File: src/rtl/regfile_dump.sv
// Debug reader: walks every register-file entry through one synchronous read
// port and streams each word MSB-first as bytes over a valid/ready interface.
module regfile_dump #(
    parameter int NUM_REGS = 32,
    parameter int ADDR_W   = 5,
    parameter int DATA_W   = 32
) (
    input  logic              clk,
    input  logic              reset,
    input  logic              start,
    output logic [ADDR_W-1:0] rf_addr,
    input  logic [DATA_W-1:0] rf_data,
    output logic [7:0]        tx_data,
    output logic              tx_valid,
    input  logic              tx_ready,
    output logic              busy,
    output logic              done
);

    localparam int BYTES_PER_WORD = DATA_W / 8;
    localparam int BCNT_W         = (BYTES_PER_WORD > 1) ? $clog2(BYTES_PER_WORD) : 1;
    localparam logic [ADDR_W-1:0] LAST_REG  = ADDR_W'(NUM_REGS - 1);
    localparam logic [BCNT_W-1:0] LAST_BYTE = BCNT_W'(BYTES_PER_WORD - 1);

    typedef enum logic [2:0] {
        S_IDLE,
        S_ISSUE,
        S_CAPTURE,
        S_SEND,
        S_DONE
    } state_t;

    state_t              state_reg;
    logic [ADDR_W-1:0]   reg_cnt_reg;
    logic [BCNT_W-1:0]   byte_cnt_reg;
    logic [DATA_W-1:0]   shift_reg;
    logic [DATA_W-1:0]   shift_next;
    logic                tx_valid_reg;
    logic                busy_reg;
    logic                done_reg;

    // Shift left by one byte lane; the vacated low lane fills with zero.
    generate
        for (genvar gi = 0; gi < BYTES_PER_WORD; gi++) begin : g_lane
            if (gi == 0) begin : g_low
                assign shift_next[7:0] = 8'h00;
            end else begin : g_up
                assign shift_next[8*gi +: 8] = shift_reg[8*(gi-1) +: 8];
            end
        end
    endgenerate

    // The address counter doubles as the read address, so it stays stable
    // across ISSUE, CAPTURE and SEND of the current register.
    assign rf_addr  = reg_cnt_reg;
    assign tx_data  = shift_reg[DATA_W-1 -: 8];
    assign tx_valid = tx_valid_reg;
    assign busy     = busy_reg;
    assign done     = done_reg;

    always_ff @(posedge clk) begin
        if (reset) begin
            state_reg    <= S_IDLE;
            reg_cnt_reg  <= '0;
            byte_cnt_reg <= '0;
            shift_reg    <= '0;
            tx_valid_reg <= 1'b0;
            busy_reg     <= 1'b0;
            done_reg     <= 1'b0;
        end else begin
            case (state_reg)
                S_IDLE: begin
                    done_reg <= 1'b0;
                    if (start) begin
                        reg_cnt_reg <= '0;
                        busy_reg    <= 1'b1;
                        state_reg   <= S_ISSUE;
                    end
                end
                S_ISSUE: begin
                    state_reg <= S_CAPTURE;
                end
                S_CAPTURE: begin
                    shift_reg    <= rf_data;
                    byte_cnt_reg <= '0;
                    tx_valid_reg <= 1'b1;
                    state_reg    <= S_SEND;
                end
                S_SEND: begin
                    if (tx_ready) begin
                        shift_reg <= shift_next;
                        if (byte_cnt_reg == LAST_BYTE) begin
                            tx_valid_reg <= 1'b0;
                            if (reg_cnt_reg == LAST_REG) begin
                                busy_reg  <= 1'b0;
                                done_reg  <= 1'b1;
                                state_reg <= S_DONE;
                            end else begin
                                reg_cnt_reg <= reg_cnt_reg + ADDR_W'(1);
                                state_reg   <= S_ISSUE;
                            end
                        end else begin
                            byte_cnt_reg <= byte_cnt_reg + BCNT_W'(1);
                        end
                    end
                end
                S_DONE: begin
                    done_reg  <= 1'b0;
                    state_reg <= S_IDLE;
                end
                default: begin
                    state_reg <= S_IDLE;
                end
            endcase
        end
    end

endmodule

File: config.mk
export PLATFORM = asap7
export DESIGN_NAME = regfile_dump
export DESIGN_NICKNAME = d
export VERILOG_FILES = /design/src/rtl/regfile_dump.sv
export SDC_FILE = /design/constraint.sdc
export NUM_CORES = 1
export LEC_CHECK = 0
export ABC_AREA = 1
export BUFFER_PORTS_ARGS = -buffer_cell BUFx2_ASAP7_75t_R
export CORE_UTILIZATION = 40
export CORNER = TC
export CTS_BUF_LIST = BUFx16f_ASAP7_75t_R
export DETAILED_ROUTE_END_ITERATION = 8
export PLACE_DENSITY = 0.72
export SLEW_MARGIN = 30
export SYNTH_ARGS = -nofsm -noshare
export SYNTH_HDL_FRONTEND = slang
export SYNTH_SLANG_ARGS = --single-unit
File: constraint.sdc
# times in ps, capacitances in fF
create_clock -name clk -period 310 [get_ports clk]
set_input_delay 15.5 -clock clk [delete_from_list [all_inputs] [get_ports clk]]
set_output_delay 15.5 -clock clk [all_outputs]
set_load 0.5 [all_outputs]
File: asap7_excerpts/config.mk
# Excerpt of asap7/config.mk
# A value set with ?= is a default, which the design's own settings replace.
export DONT_USE_CELLS          = *x1p*_ASAP7* *xp*_ASAP7*
export DONT_USE_CELLS          += SDF* ICG*
export PLACE_DENSITY ?= 0.60
export MIN_ROUTING_LAYER       ?= M2
export MIN_CLK_ROUTING_LAYER   ?= M4
export MAX_ROUTING_LAYER       ?= M7
File: asap7_excerpts/tech.lef
# Excerpt of asap7/lef/asap7_tech_1x_201209.lef
LAYER M1
  TYPE ROUTING ;
  DIRECTION VERTICAL ;
  PITCH 0.036 ;
  WIDTH 0.018 ;
END M1
LAYER M2
  TYPE ROUTING ;
  DIRECTION HORIZONTAL ;
  WIDTH 0.018 ;
  PITCH 0.045 0.036 ;
END M2
LAYER M3
  TYPE ROUTING ;
  DIRECTION VERTICAL ;
  PITCH 0.036 ;
  WIDTH 0.018 ;
END M3
LAYER M4
  TYPE ROUTING ;
  DIRECTION HORIZONTAL ;
  PITCH 0.048 ;
  WIDTH 0.024 ;
END M4
LAYER M5
  TYPE ROUTING ;
  DIRECTION VERTICAL ;
  PITCH 0.048 ;
  WIDTH 0.024 ;
END M5
LAYER M6
  TYPE ROUTING ;
  DIRECTION HORIZONTAL ;
  PITCH 0.064 ;
  WIDTH 0.032 ;
END M6
LAYER M7
  TYPE ROUTING ;
  DIRECTION VERTICAL ;
  PITCH 0.064 ;
  WIDTH 0.032 ;
  TYPE ROUTING ;
  DIRECTION VERTICAL ;
END M7
# Excerpt of asap7/lef/asap7sc7p5t_28_R_1x_220121a.lef
SITE asap7sc7p5t
  CLASS CORE ;
  SIZE 0.054 BY 0.270 ;
END asap7sc7p5t
File: asap7_excerpts/setRC.tcl
# Excerpt of asap7/setRC.tcl
# kohm/um and fF/um, for estimates until the routed wires are extracted.
set_layer_rc -layer M2 -resistance 4.62311E-02 -capacitance 1.84542E-01
set_layer_rc -layer M3 -resistance 3.63251E-02 -capacitance 1.53955E-01
set_layer_rc -layer M4 -resistance 2.03083E-02 -capacitance 1.89434E-01
set_layer_rc -layer M5 -resistance 1.93005E-02 -capacitance 1.71593E-01
set_layer_rc -layer M6 -resistance 1.18619E-02 -capacitance 1.76146E-01
set_layer_rc -layer M7 -resistance 1.25311E-02 -capacitance 1.47030E-01
set_wire_rc -signal -resistance 3.23151E-02 -capacitance 1.73323E-01
set_wire_rc -clock -resistance 5.13971E-02 -capacitance 1.44549E-01
File: asap7_excerpts/cells.lib
/* Parts of the Liberty data used for synthesis and timing (excerpt, values as in the source). It
   holds, for a selection of cell families, the type with the most total area after synthesis. Some
   cells of the worst setup path after synthesis are included. Delay tables are given for some arcs
   of that path. The other tables are samples, cut to their first index points. All files have the
   units and conditions of the first. Everything else is left out. */
/* asap7/lib/NLDM/asap7sc7p5t_AO_RVT_TT_nldm_211120.lib.gz */
library (asap7sc7p5t_AO_RVT_TT_nldm_211120) {
  delay_model : table_lookup;
  capacitive_load_unit (1,ff);
  leakage_power_unit : "1pW";
  time_unit : "1ps";
  voltage_unit : "1V";
  input_threshold_pct_fall : 50;
  input_threshold_pct_rise : 50;
  nom_temperature : 25;
  nom_voltage : 0.7;
  output_threshold_pct_fall : 50;
  output_threshold_pct_rise : 50;
  slew_lower_threshold_pct_fall : 10;
  slew_lower_threshold_pct_rise : 10;
  slew_upper_threshold_pct_fall : 90;
  slew_upper_threshold_pct_rise : 90;
  operating_conditions (PVT_0P7V_25C) {
    process : 1;
    temperature : 25;
    voltage : 0.7;
  }
  cell (AOI21x1_ASAP7_75t_R) {
    area : 0.11664;
    leakage_power () {
      value : 126.959;
    }
    pin (Y) {
      direction : output;
      function : "(!A1 * !B) + (!A2 * !B)";
    }
    pin (A1) {
      direction : input;
      capacitance : 1.11252;
    }
    pin (A2) {
      direction : input;
      capacitance : 0.963289;
    }
    pin (B) {
      direction : input;
      capacitance : 1.13437;
    }
  }
}
/* asap7/lib/NLDM/asap7sc7p5t_INVBUF_RVT_TT_nldm_220122.lib.gz */
library (asap7sc7p5t_INVBUF_RVT_TT_nldm_211120) {
  lu_table_template (delay_template_7x7_x1) {
    variable_1 : input_net_transition;
    variable_2 : total_output_net_capacitance;
  }
  cell (BUFx6f_ASAP7_75t_R) {
    area : 0.1458;
    pin (Y) {
      direction : output;
      function : "A";
      timing () {
        related_pin : "A";
        timing_sense : positive_unate;
        timing_type : combinational;
        cell_fall (delay_template_7x7_x1) {
          index_1 ("5, 10, 20, 40, 80, 160, 320");
          index_2 ("2.88, 5.76, 11.52, 23.04, 46.08, 92.16, 184.32");
          values ( \
            "15.8558, 18.1043, 21.8641, 28.5753, 41.4033, 66.7055, 117.228", \
            "17.6858, 19.9362, 23.7036, 30.4251, 43.2495, 68.5685, 119.083", \
            "21.2604, 23.4789, 27.2467, 33.9522, 46.7578, 72.028, 122.543", \
            "27.2737, 29.6023, 33.501, 40.2615, 53.0502, 78.4474, 128.971", \
            "35.5785, 38.1133, 42.1747, 49.1103, 61.9839, 87.2891, 137.748", \
            "46.8189, 49.6562, 54.0969, 61.3466, 74.2953, 99.6163, 150.213", \
            "62.2754, 65.5446, 70.569, 78.3292, 91.6669, 116.761, 167" \
          );
        }
      }
    }
    pin (A) {
      direction : input;
      capacitance : 1.20287;
    }
  }
}
/* asap7/lib/NLDM/asap7sc7p5t_OA_RVT_TT_nldm_211120.lib.gz */
library (asap7sc7p5t_OA_RVT_TT_nldm_211120) {
  cell (OA21x2_ASAP7_75t_R) {
    area : 0.10206;
    leakage_power () {
      value : 177.822;
    }
    pin (Y) {
      direction : output;
      function : "(A1 * B) + (A2 * B)";
    }
    pin (A1) {
      direction : input;
      capacitance : 0.554684;
    }
    pin (A2) {
      direction : input;
      capacitance : 0.584891;
    }
    pin (B) {
      direction : input;
      capacitance : 0.572654;
    }
  }
}
/* asap7/lib/NLDM/asap7sc7p5t_SEQ_RVT_TT_nldm_220123.lib */
library (asap7sc7p5t_SEQ_RVT_TT_nldm_220123) {
  power_lut_template (passive_power_template_7x1) {
    variable_1 : input_transition_time;
  }
  cell (DFFHQNx1_ASAP7_75t_R) {
    area : 0.2916;
    leakage_power () {
      value : 229.737;
    }
    pin (QN) {
      direction : output;
      function : "IQN";
    }
    pin (CLK) {
      direction : input;
      capacitance : 0.474736;
      internal_power () {
        when : "(!D * !QN)";
        fall_power (passive_power_template_7x1) {
          index_1 ("5, 10");
          values ( \
            "0.573837, 0.570405" \
          );
        }
      }
    }
    pin (D) {
      direction : input;
      capacitance : 0.558822;
    }
    ff (IQN,IQNN) {
      clocked_on : "CLK";
      next_state : "!D";
    }
  }
}
/* asap7/lib/NLDM/asap7sc7p5t_SIMPLE_RVT_TT_nldm_211120.lib.gz */
library (asap7sc7p5t_SIMPLE_RVT_TT_nldm_211120) {
  lu_table_template (delay_template_7x7_x1) {
    variable_1 : input_net_transition;
    variable_2 : total_output_net_capacitance;
  }
  cell (NAND2x1_ASAP7_75t_R) {
    area : 0.08748;
    pin (Y) {
      direction : output;
      function : "(!A) + (!B)";
      timing () {
        related_pin : "B";
        timing_sense : negative_unate;
        timing_type : combinational;
        cell_rise (delay_template_7x7_x1) {
          index_1 ("5, 10, 20, 40, 80, 160, 320");
          index_2 ("0.72, 1.44, 2.88, 5.76, 11.52, 23.04, 46.08");
          values ( \
            "8.419, 11.4826, 17.3441, 28.825, 51.5979, 97.0323, 187.847", \
            "10.162, 13.1686, 19.0423, 30.5922, 53.3917, 98.8044, 189.635", \
            "13.3084, 16.7799, 22.6515, 34.1504, 57.0868, 102.469, 193.251", \
            "17.7759, 22.5123, 29.8862, 41.8162, 64.6018, 110.272, 200.694", \
            "24.1527, 30.6965, 40.686, 55.8825, 79.3889, 124.63, 215.237", \
            "33.4962, 42.2914, 56.0224, 77.1194, 108.249, 155.287, 246.146", \
            "47.5216, 58.9688, 78.0247, 106.629, 149.89, 212.137, 307.112" \
          );
        }
      }
    }
    pin (A) {
      direction : input;
      capacitance : 0.990183;
    }
    pin (B) {
      direction : input;
      capacitance : 0.990331;
    }
  }
  cell (NOR2x1_ASAP7_75t_R) {
    area : 0.08748;
    leakage_power () {
      value : 82.0628;
    }
    pin (Y) {
      direction : output;
      function : "(!A * !B)";
    }
    pin (A) {
      direction : input;
      capacitance : 1.00136;
    }
    pin (B) {
      direction : input;
      capacitance : 1.01718;
    }
  }
}
Yosys cells after proc, flatten, opt, wreduce, memory -nomap -nowiden
Cells that the tools add are included.
- input bits: 36
- bits in registers: 45
- equality and inequality tests: 12
- muxes and demuxes: 27
- reduce and logical (&&, ||, !) cells: 12
- add/subtract/negate cells: 2
- operator list (kind ; count):
    case mux 32 bit (2 select lines) ; 1
    2-to-1 mux 32 bit ; 1
    2-to-1 mux 5 bit ; 4
    2-to-1 mux 3 bit ; 4
    inequality test 2 bit, second input constant ; 6
    case mux 3 bit (4 select lines) ; 1
    case mux 5 bit (2 select lines) ; 1
    AND reduction 5 bit ; 2
    2-to-1 mux 1 bit ; 9
    AND reduction 3 bit ; 3
    equality test 3 x 2 -> 1 bit, second input constant ; 2
    case mux 1 bit (2 select lines) ; 3
    nonzero test 2 bit ; 3
    adder 5 x 1 -> 5 bit, second input constant ; 1
    equality test 5 bit, second input constant ; 1
    2-to-1 mux 2 bit ; 2
    case mux 2 bit (2 select lines) ; 1
    AND reduction 4 bit ; 1
    equality test 3 x 1 -> 1 bit, second input constant ; 1
    equality test 3 bit, second input constant ; 1
    zero test 3 bit ; 1
    adder 2 x 1 -> 2 bit, second input constant ; 1
    equality test 2 bit, second input constant ; 1
    AND reduction 2 bit ; 1
    OR reduction 2 bit ; 1

Depth between registers and ports, before layout
- depth after elaboration: 5
- mapped depth: 8
- mapped depth without buffers: 7

Least setup slack after synthesis
No wires, ideal clock.
- path type: flip-flop to flip-flop
- from: reg state_reg[2]
- to: reg byte_cnt_reg[0]
- clock period less this slack: 243.0 ps
- library setup time: 20.3 ps
- slack: 67.0 ps
- arrival time: 222.7 ps
- required time: 289.7 ps
- path buffers: 2
- cell stages (with the launch flop): 8
- cells stage by stage: DFFHQNx1 INVx3 NOR2x1 OA21x2 BUFx6f BUFx3 NAND2x1 OA211x2
- cells in the longest elaborated chain, start to end: 3
- ends and longest elaborated chain (item ; line ; text):
    start, declared ; 33 ; state_t state_reg;
    start signal, assigned ; 63 ; state_reg <= S_IDLE;
    start signal, assigned ; 77 ; state_reg <= S_ISSUE;
    start signal, assigned ; 81 ; state_reg <= S_CAPTURE;
    equality test 3 x 2 -> 1 bit ; 71 ; case (state_reg)
    inequality test 2 bit (no line) / nonzero test 2 bit (equally long branches) ; n/a ;
    AND reduction 3 bit (no line) ; n/a ;
    end signal, assigned ; 103 ; byte_cnt_reg <= byte_cnt_reg + BCNT_W'(1);
    end, declared ; 35 ; logic [BCNT_W-1:0] byte_cnt_reg;
Parallel ways exist; a longest one is shown, timed or not.
A chain may end at the register's enable or synchronous reset.

Worst setup path in the final report
- from: reg state_reg[2]
- to: reg shift_reg[15]
- cells in the longest elaborated chain, start to end: 3
- ends and longest elaborated chain (item ; line ; text):
    equality test 3 x 2 -> 1 bit ; 71 ;
    inequality test 2 bit (no line) / nonzero test 2 bit (equally long branches) ; n/a ;
    AND reduction 2 bit (no line) ; n/a ;
    end signal, assigned ; 84 ; shift_reg <= rf_data;
    end signal, assigned ; 91 ; shift_reg <= shift_next;
    end, declared ; 36 ; logic [DATA_W-1:0] shift_reg;
Parallel ways exist; a longest one is shown, timed or not.

Cells and area after synthesis, for the excerpt's cell types
- instances and area (cell type ; count ; area (µm²)):
    DFFHQNx1 ; 45 ; 13.122
    AOI21x1 ; 31 ; 3.616
    OA21x2 ; 35 ; 3.572
    NOR2x1 ; 23 ; 2.012
    NAND2x1 ; 18 ; 1.575
    BUFx6f ; 4 ; 0.583
    other types (17) ; 123 ; 11.635
    total ; 279 ; 36.115

Worst setup path after synthesis, arc by arc
No wires, ideal clock.
- path type: flip-flop to flip-flop
- launch clock arrival: 0.0 ps
- arc by arc (cell type ; pins ; edge in and out ; input transition (ps) ; fanout ; load capacitance (fF) ; arc delay (ps)):
    DFFHQNx1 ; CLK -> QN ; rise -> fall ; 0.0 ; 3 ; 4.76 ; 65.3
    INVx3 ; A -> Y ; fall -> rise ; 46.9 ; 5 ; 6.41 ; 25.7
    NOR2x1 ; B -> Y ; rise -> fall ; 30.0 ; 3 ; 1.63 ; 18.0
    OA21x2 ; B -> Y ; fall -> fall ; 28.6 ; 1 ; 1.20 ; 24.4
    BUFx6f ; A -> Y ; fall -> fall ; 11.7 ; 7 ; 5.82 ; 20.6
    BUFx3 ; A -> Y ; fall -> fall ; 11.3 ; 10 ; 6.19 ; 25.3
    NAND2x1 ; B -> Y ; fall -> rise ; 18.4 ; 2 ; 1.30 ; 15.5
    OA211x2 ; A1 -> Y ; rise -> rise ; 19.6 ; 1 ; 0.56 ; 27.9
- arrival time: 222.7 ps
- required time: 289.7 ps
- slack: 67.0 ps

==> results_dict.tcl <==
set metrics [dict create \
    power_density_nw_per_um2 14100 \
    largest_reg_flops 32 \
    num_antenna_cells 0 \
    root_buffer "BUFx16f" \
    cts_buffer_depth 2 \
    vias 2407 \
    path_cells "INVx3, NOR2x1, OA21x2, INVx3, AO21x1, AOI21x1" \
    port_buffers 51 \
    hold_path_class "in2reg" \
    drive_gt1_share_pct 36.7 \
    grt_usage_pct 5.92 \
    cp_top_family "compound AO/OA/AOI/OAI gates" \
    first_iter_violations 18 \
    cp_slowest_cell "DFFHQNx1" \
    final_cell_mix "BUFx2, DFFHQNx1, OA21x2, AOI21x1, INVx1" \
    grt_setup_unrepaired "false" \
    tns_ps 0 \
    worst_slew_margin_rel_pct 66.9 \
    die_y_um 11.5 \
    ys_async_sr_fraction_pct 0 \
    num_rows 34 \
    peakVddDrop_uv 4470 \
    ys_seq_area_share_pct 36.3 \
    crit_start "state_reg[2]" \
    die_area_um2 132 \
    overflow 0 \
    clkTransAtPathRegs_ps 12 \
    fp.dieW_um 11.5 \
    arrival_ps 309 \
    num_io_pins 52 \
    h-tree-depth 2 \
    dr.pass1.iters 2 \
    status "completed" \
    detail_route.vias_per_cell 6.09 \
    area_growth_pct 18.2 \
    start_kind "register" \
    drc_errors 0 \
    detail-route-antenna-nets 0 \
    wirelength_um 619 \
    worstHoldStart "rf_data[6]" \
    cts_setup_buffers 0 \
    worstMarginPinSlew_ps 106 \
    clock_sinks 45 \
    cpPeakStageDelay_ps 72 \
    cts_buffers 5 \
    synth.distinct_cells 23 \
    cts_tree "built" \
    wl_per_cell_um 1.57 \
    setup_violations 0 \
    clk_latency_ps 41 \
    hold_slack_ps 12.8 \
    ys_ff_latch 45 \
    fin_crit_sh_pct 90.9 \
    rr_startpoint "state_reg[2]" \
    drv_slew 0 \
    place_hpwl_um 473 \
    critPathKind "reg2reg" \
    reg2reg_setup_slack_ps 28 \
    period_minus_slack_ps 282 \
    p_leak_nw 35.7 \
    finClkSkew_ps 3.11 \
    netlist_area_um2 36.1 \
    gp_congestion 0.520 \
    initial_core_util_pct 41.6 \
    nets 362 \
    grt_pass1_wl_um 1040 \
    fmax_mhz 3550 \
    path_common_cell "INVx3" \
    synth_fp_nets 315 \
    path_buf_inv 2 \
    hold_violations 0 \
    drv_cap 0 \
    final_common_cell "BUFx2" \
    yosys_warnings 1 \
    grt_pass1_vias 2341 \
    synth.avg_cell_area_um2 0.129 \
    end_kind "register" \
    grt_max_degree 37 \
    crit_fanout 24 \
    netlist_instances 279 \
    core-area_um2 86.8 \
    crit_required_ps 338 \
    ys.flop_type "DFFHQNx1" \
]
[stage by stage]
| stage | area, µm² | utilization (%) | power (mW) | std cells | setup WS (ps) |
|---|---|---|---|---|---|
| finish | 42.7 | 49.2 | 0.603 | 395 | 28.1 |
| CTS | 42.7 | 49.2 | 0.607 | 395 | 29.0 |
| floorplan | 36.1 | - | 0.403 | 279 | 67.0 |
| detailed placement | 40.4 | 46.6 | 0.423 | 381 | 24.9 |
| global route | 42.7 | 49.2 | 0.622 | 395 | 17.3 |
| global placement | 40.4 | 46.6 | 0.421 | 381 | 30.6 |
[what timing repair did]
| item | CTS | global route |
|---|---|---|
| gates resized for setup | 0 | 0 |
| hold endpoints to repair | 6 | 0 |
| hold buffers | 6 | 0 |
[routing by layer]
| layer | vias up | routed length (µm) | global-route usage [%] |
|---|---|---|---|
| M1 | 1016 | - | - |
| M2 | 1251 | 262 | 14.0 |
| M3 | 112 | 265 | 10.5 |
| M4 | 28 | 55 | 2.30 |
| M5 | 0 | 35 | 2.57 |
| M6 | 0 | 0 | 0 |
| M7 | - | 0 | 0 |
[power by group]
group	switching (mW)	internal, mW	leakage (nW)
logic	0.0990	0.0742	22.8
registers	0.0206	0.224	10.1
clock network	0.0698	0.115	2.79
[worst min-delay path: stages]
cell	delay (ps)
BUFx2	15
AND3x1	15
OA21x2	22
[synth_stat cells (all sizes together), types with 7 or more instances]
cell type  instances  area share (%)
OA21              35             9.9
INV               29             3.8
AOI21             31              10
BUF               24             5.8
OAI21              9             2.9
AO21              20             4.8
AOI211             7             3.4
NAND3              8             3.6
NOR2              26             6.8
DFFHQN            45              36
AND3              15             3.6
NAND2             20             5.2
[final timing paths]
check,cells past startpoint,end
max reg2reg,6,shift_reg[15]
max,6,shift_reg[15]
min,3,shift_reg[6]
min reg2reg,1,done
[cells by family (layout without fill, tap and decap cells)]
logic type | count (synthesis) | in the layout | synth area share [%]
flops | 45 | 45 | 36.3
compound gates | 103 | 103 | 31.4
buf+inv | 53 | 101 | 9.61
simple gates | 78 | 78 | 22.7
[final cells by class]
class | instances | area, µm²
well taps | 68 | 1.98
flip-flops and latches | 45 | 13.1
repair buffers | 64 | 4.88
multi-input cells | 181 | 19.5
inverters | 29 | 1.37
clock inverters | 3 | 0.219
fillers | 465 | 44.0
clock buffers | 5 | 1.60
(Power assumes the default switching activity.)
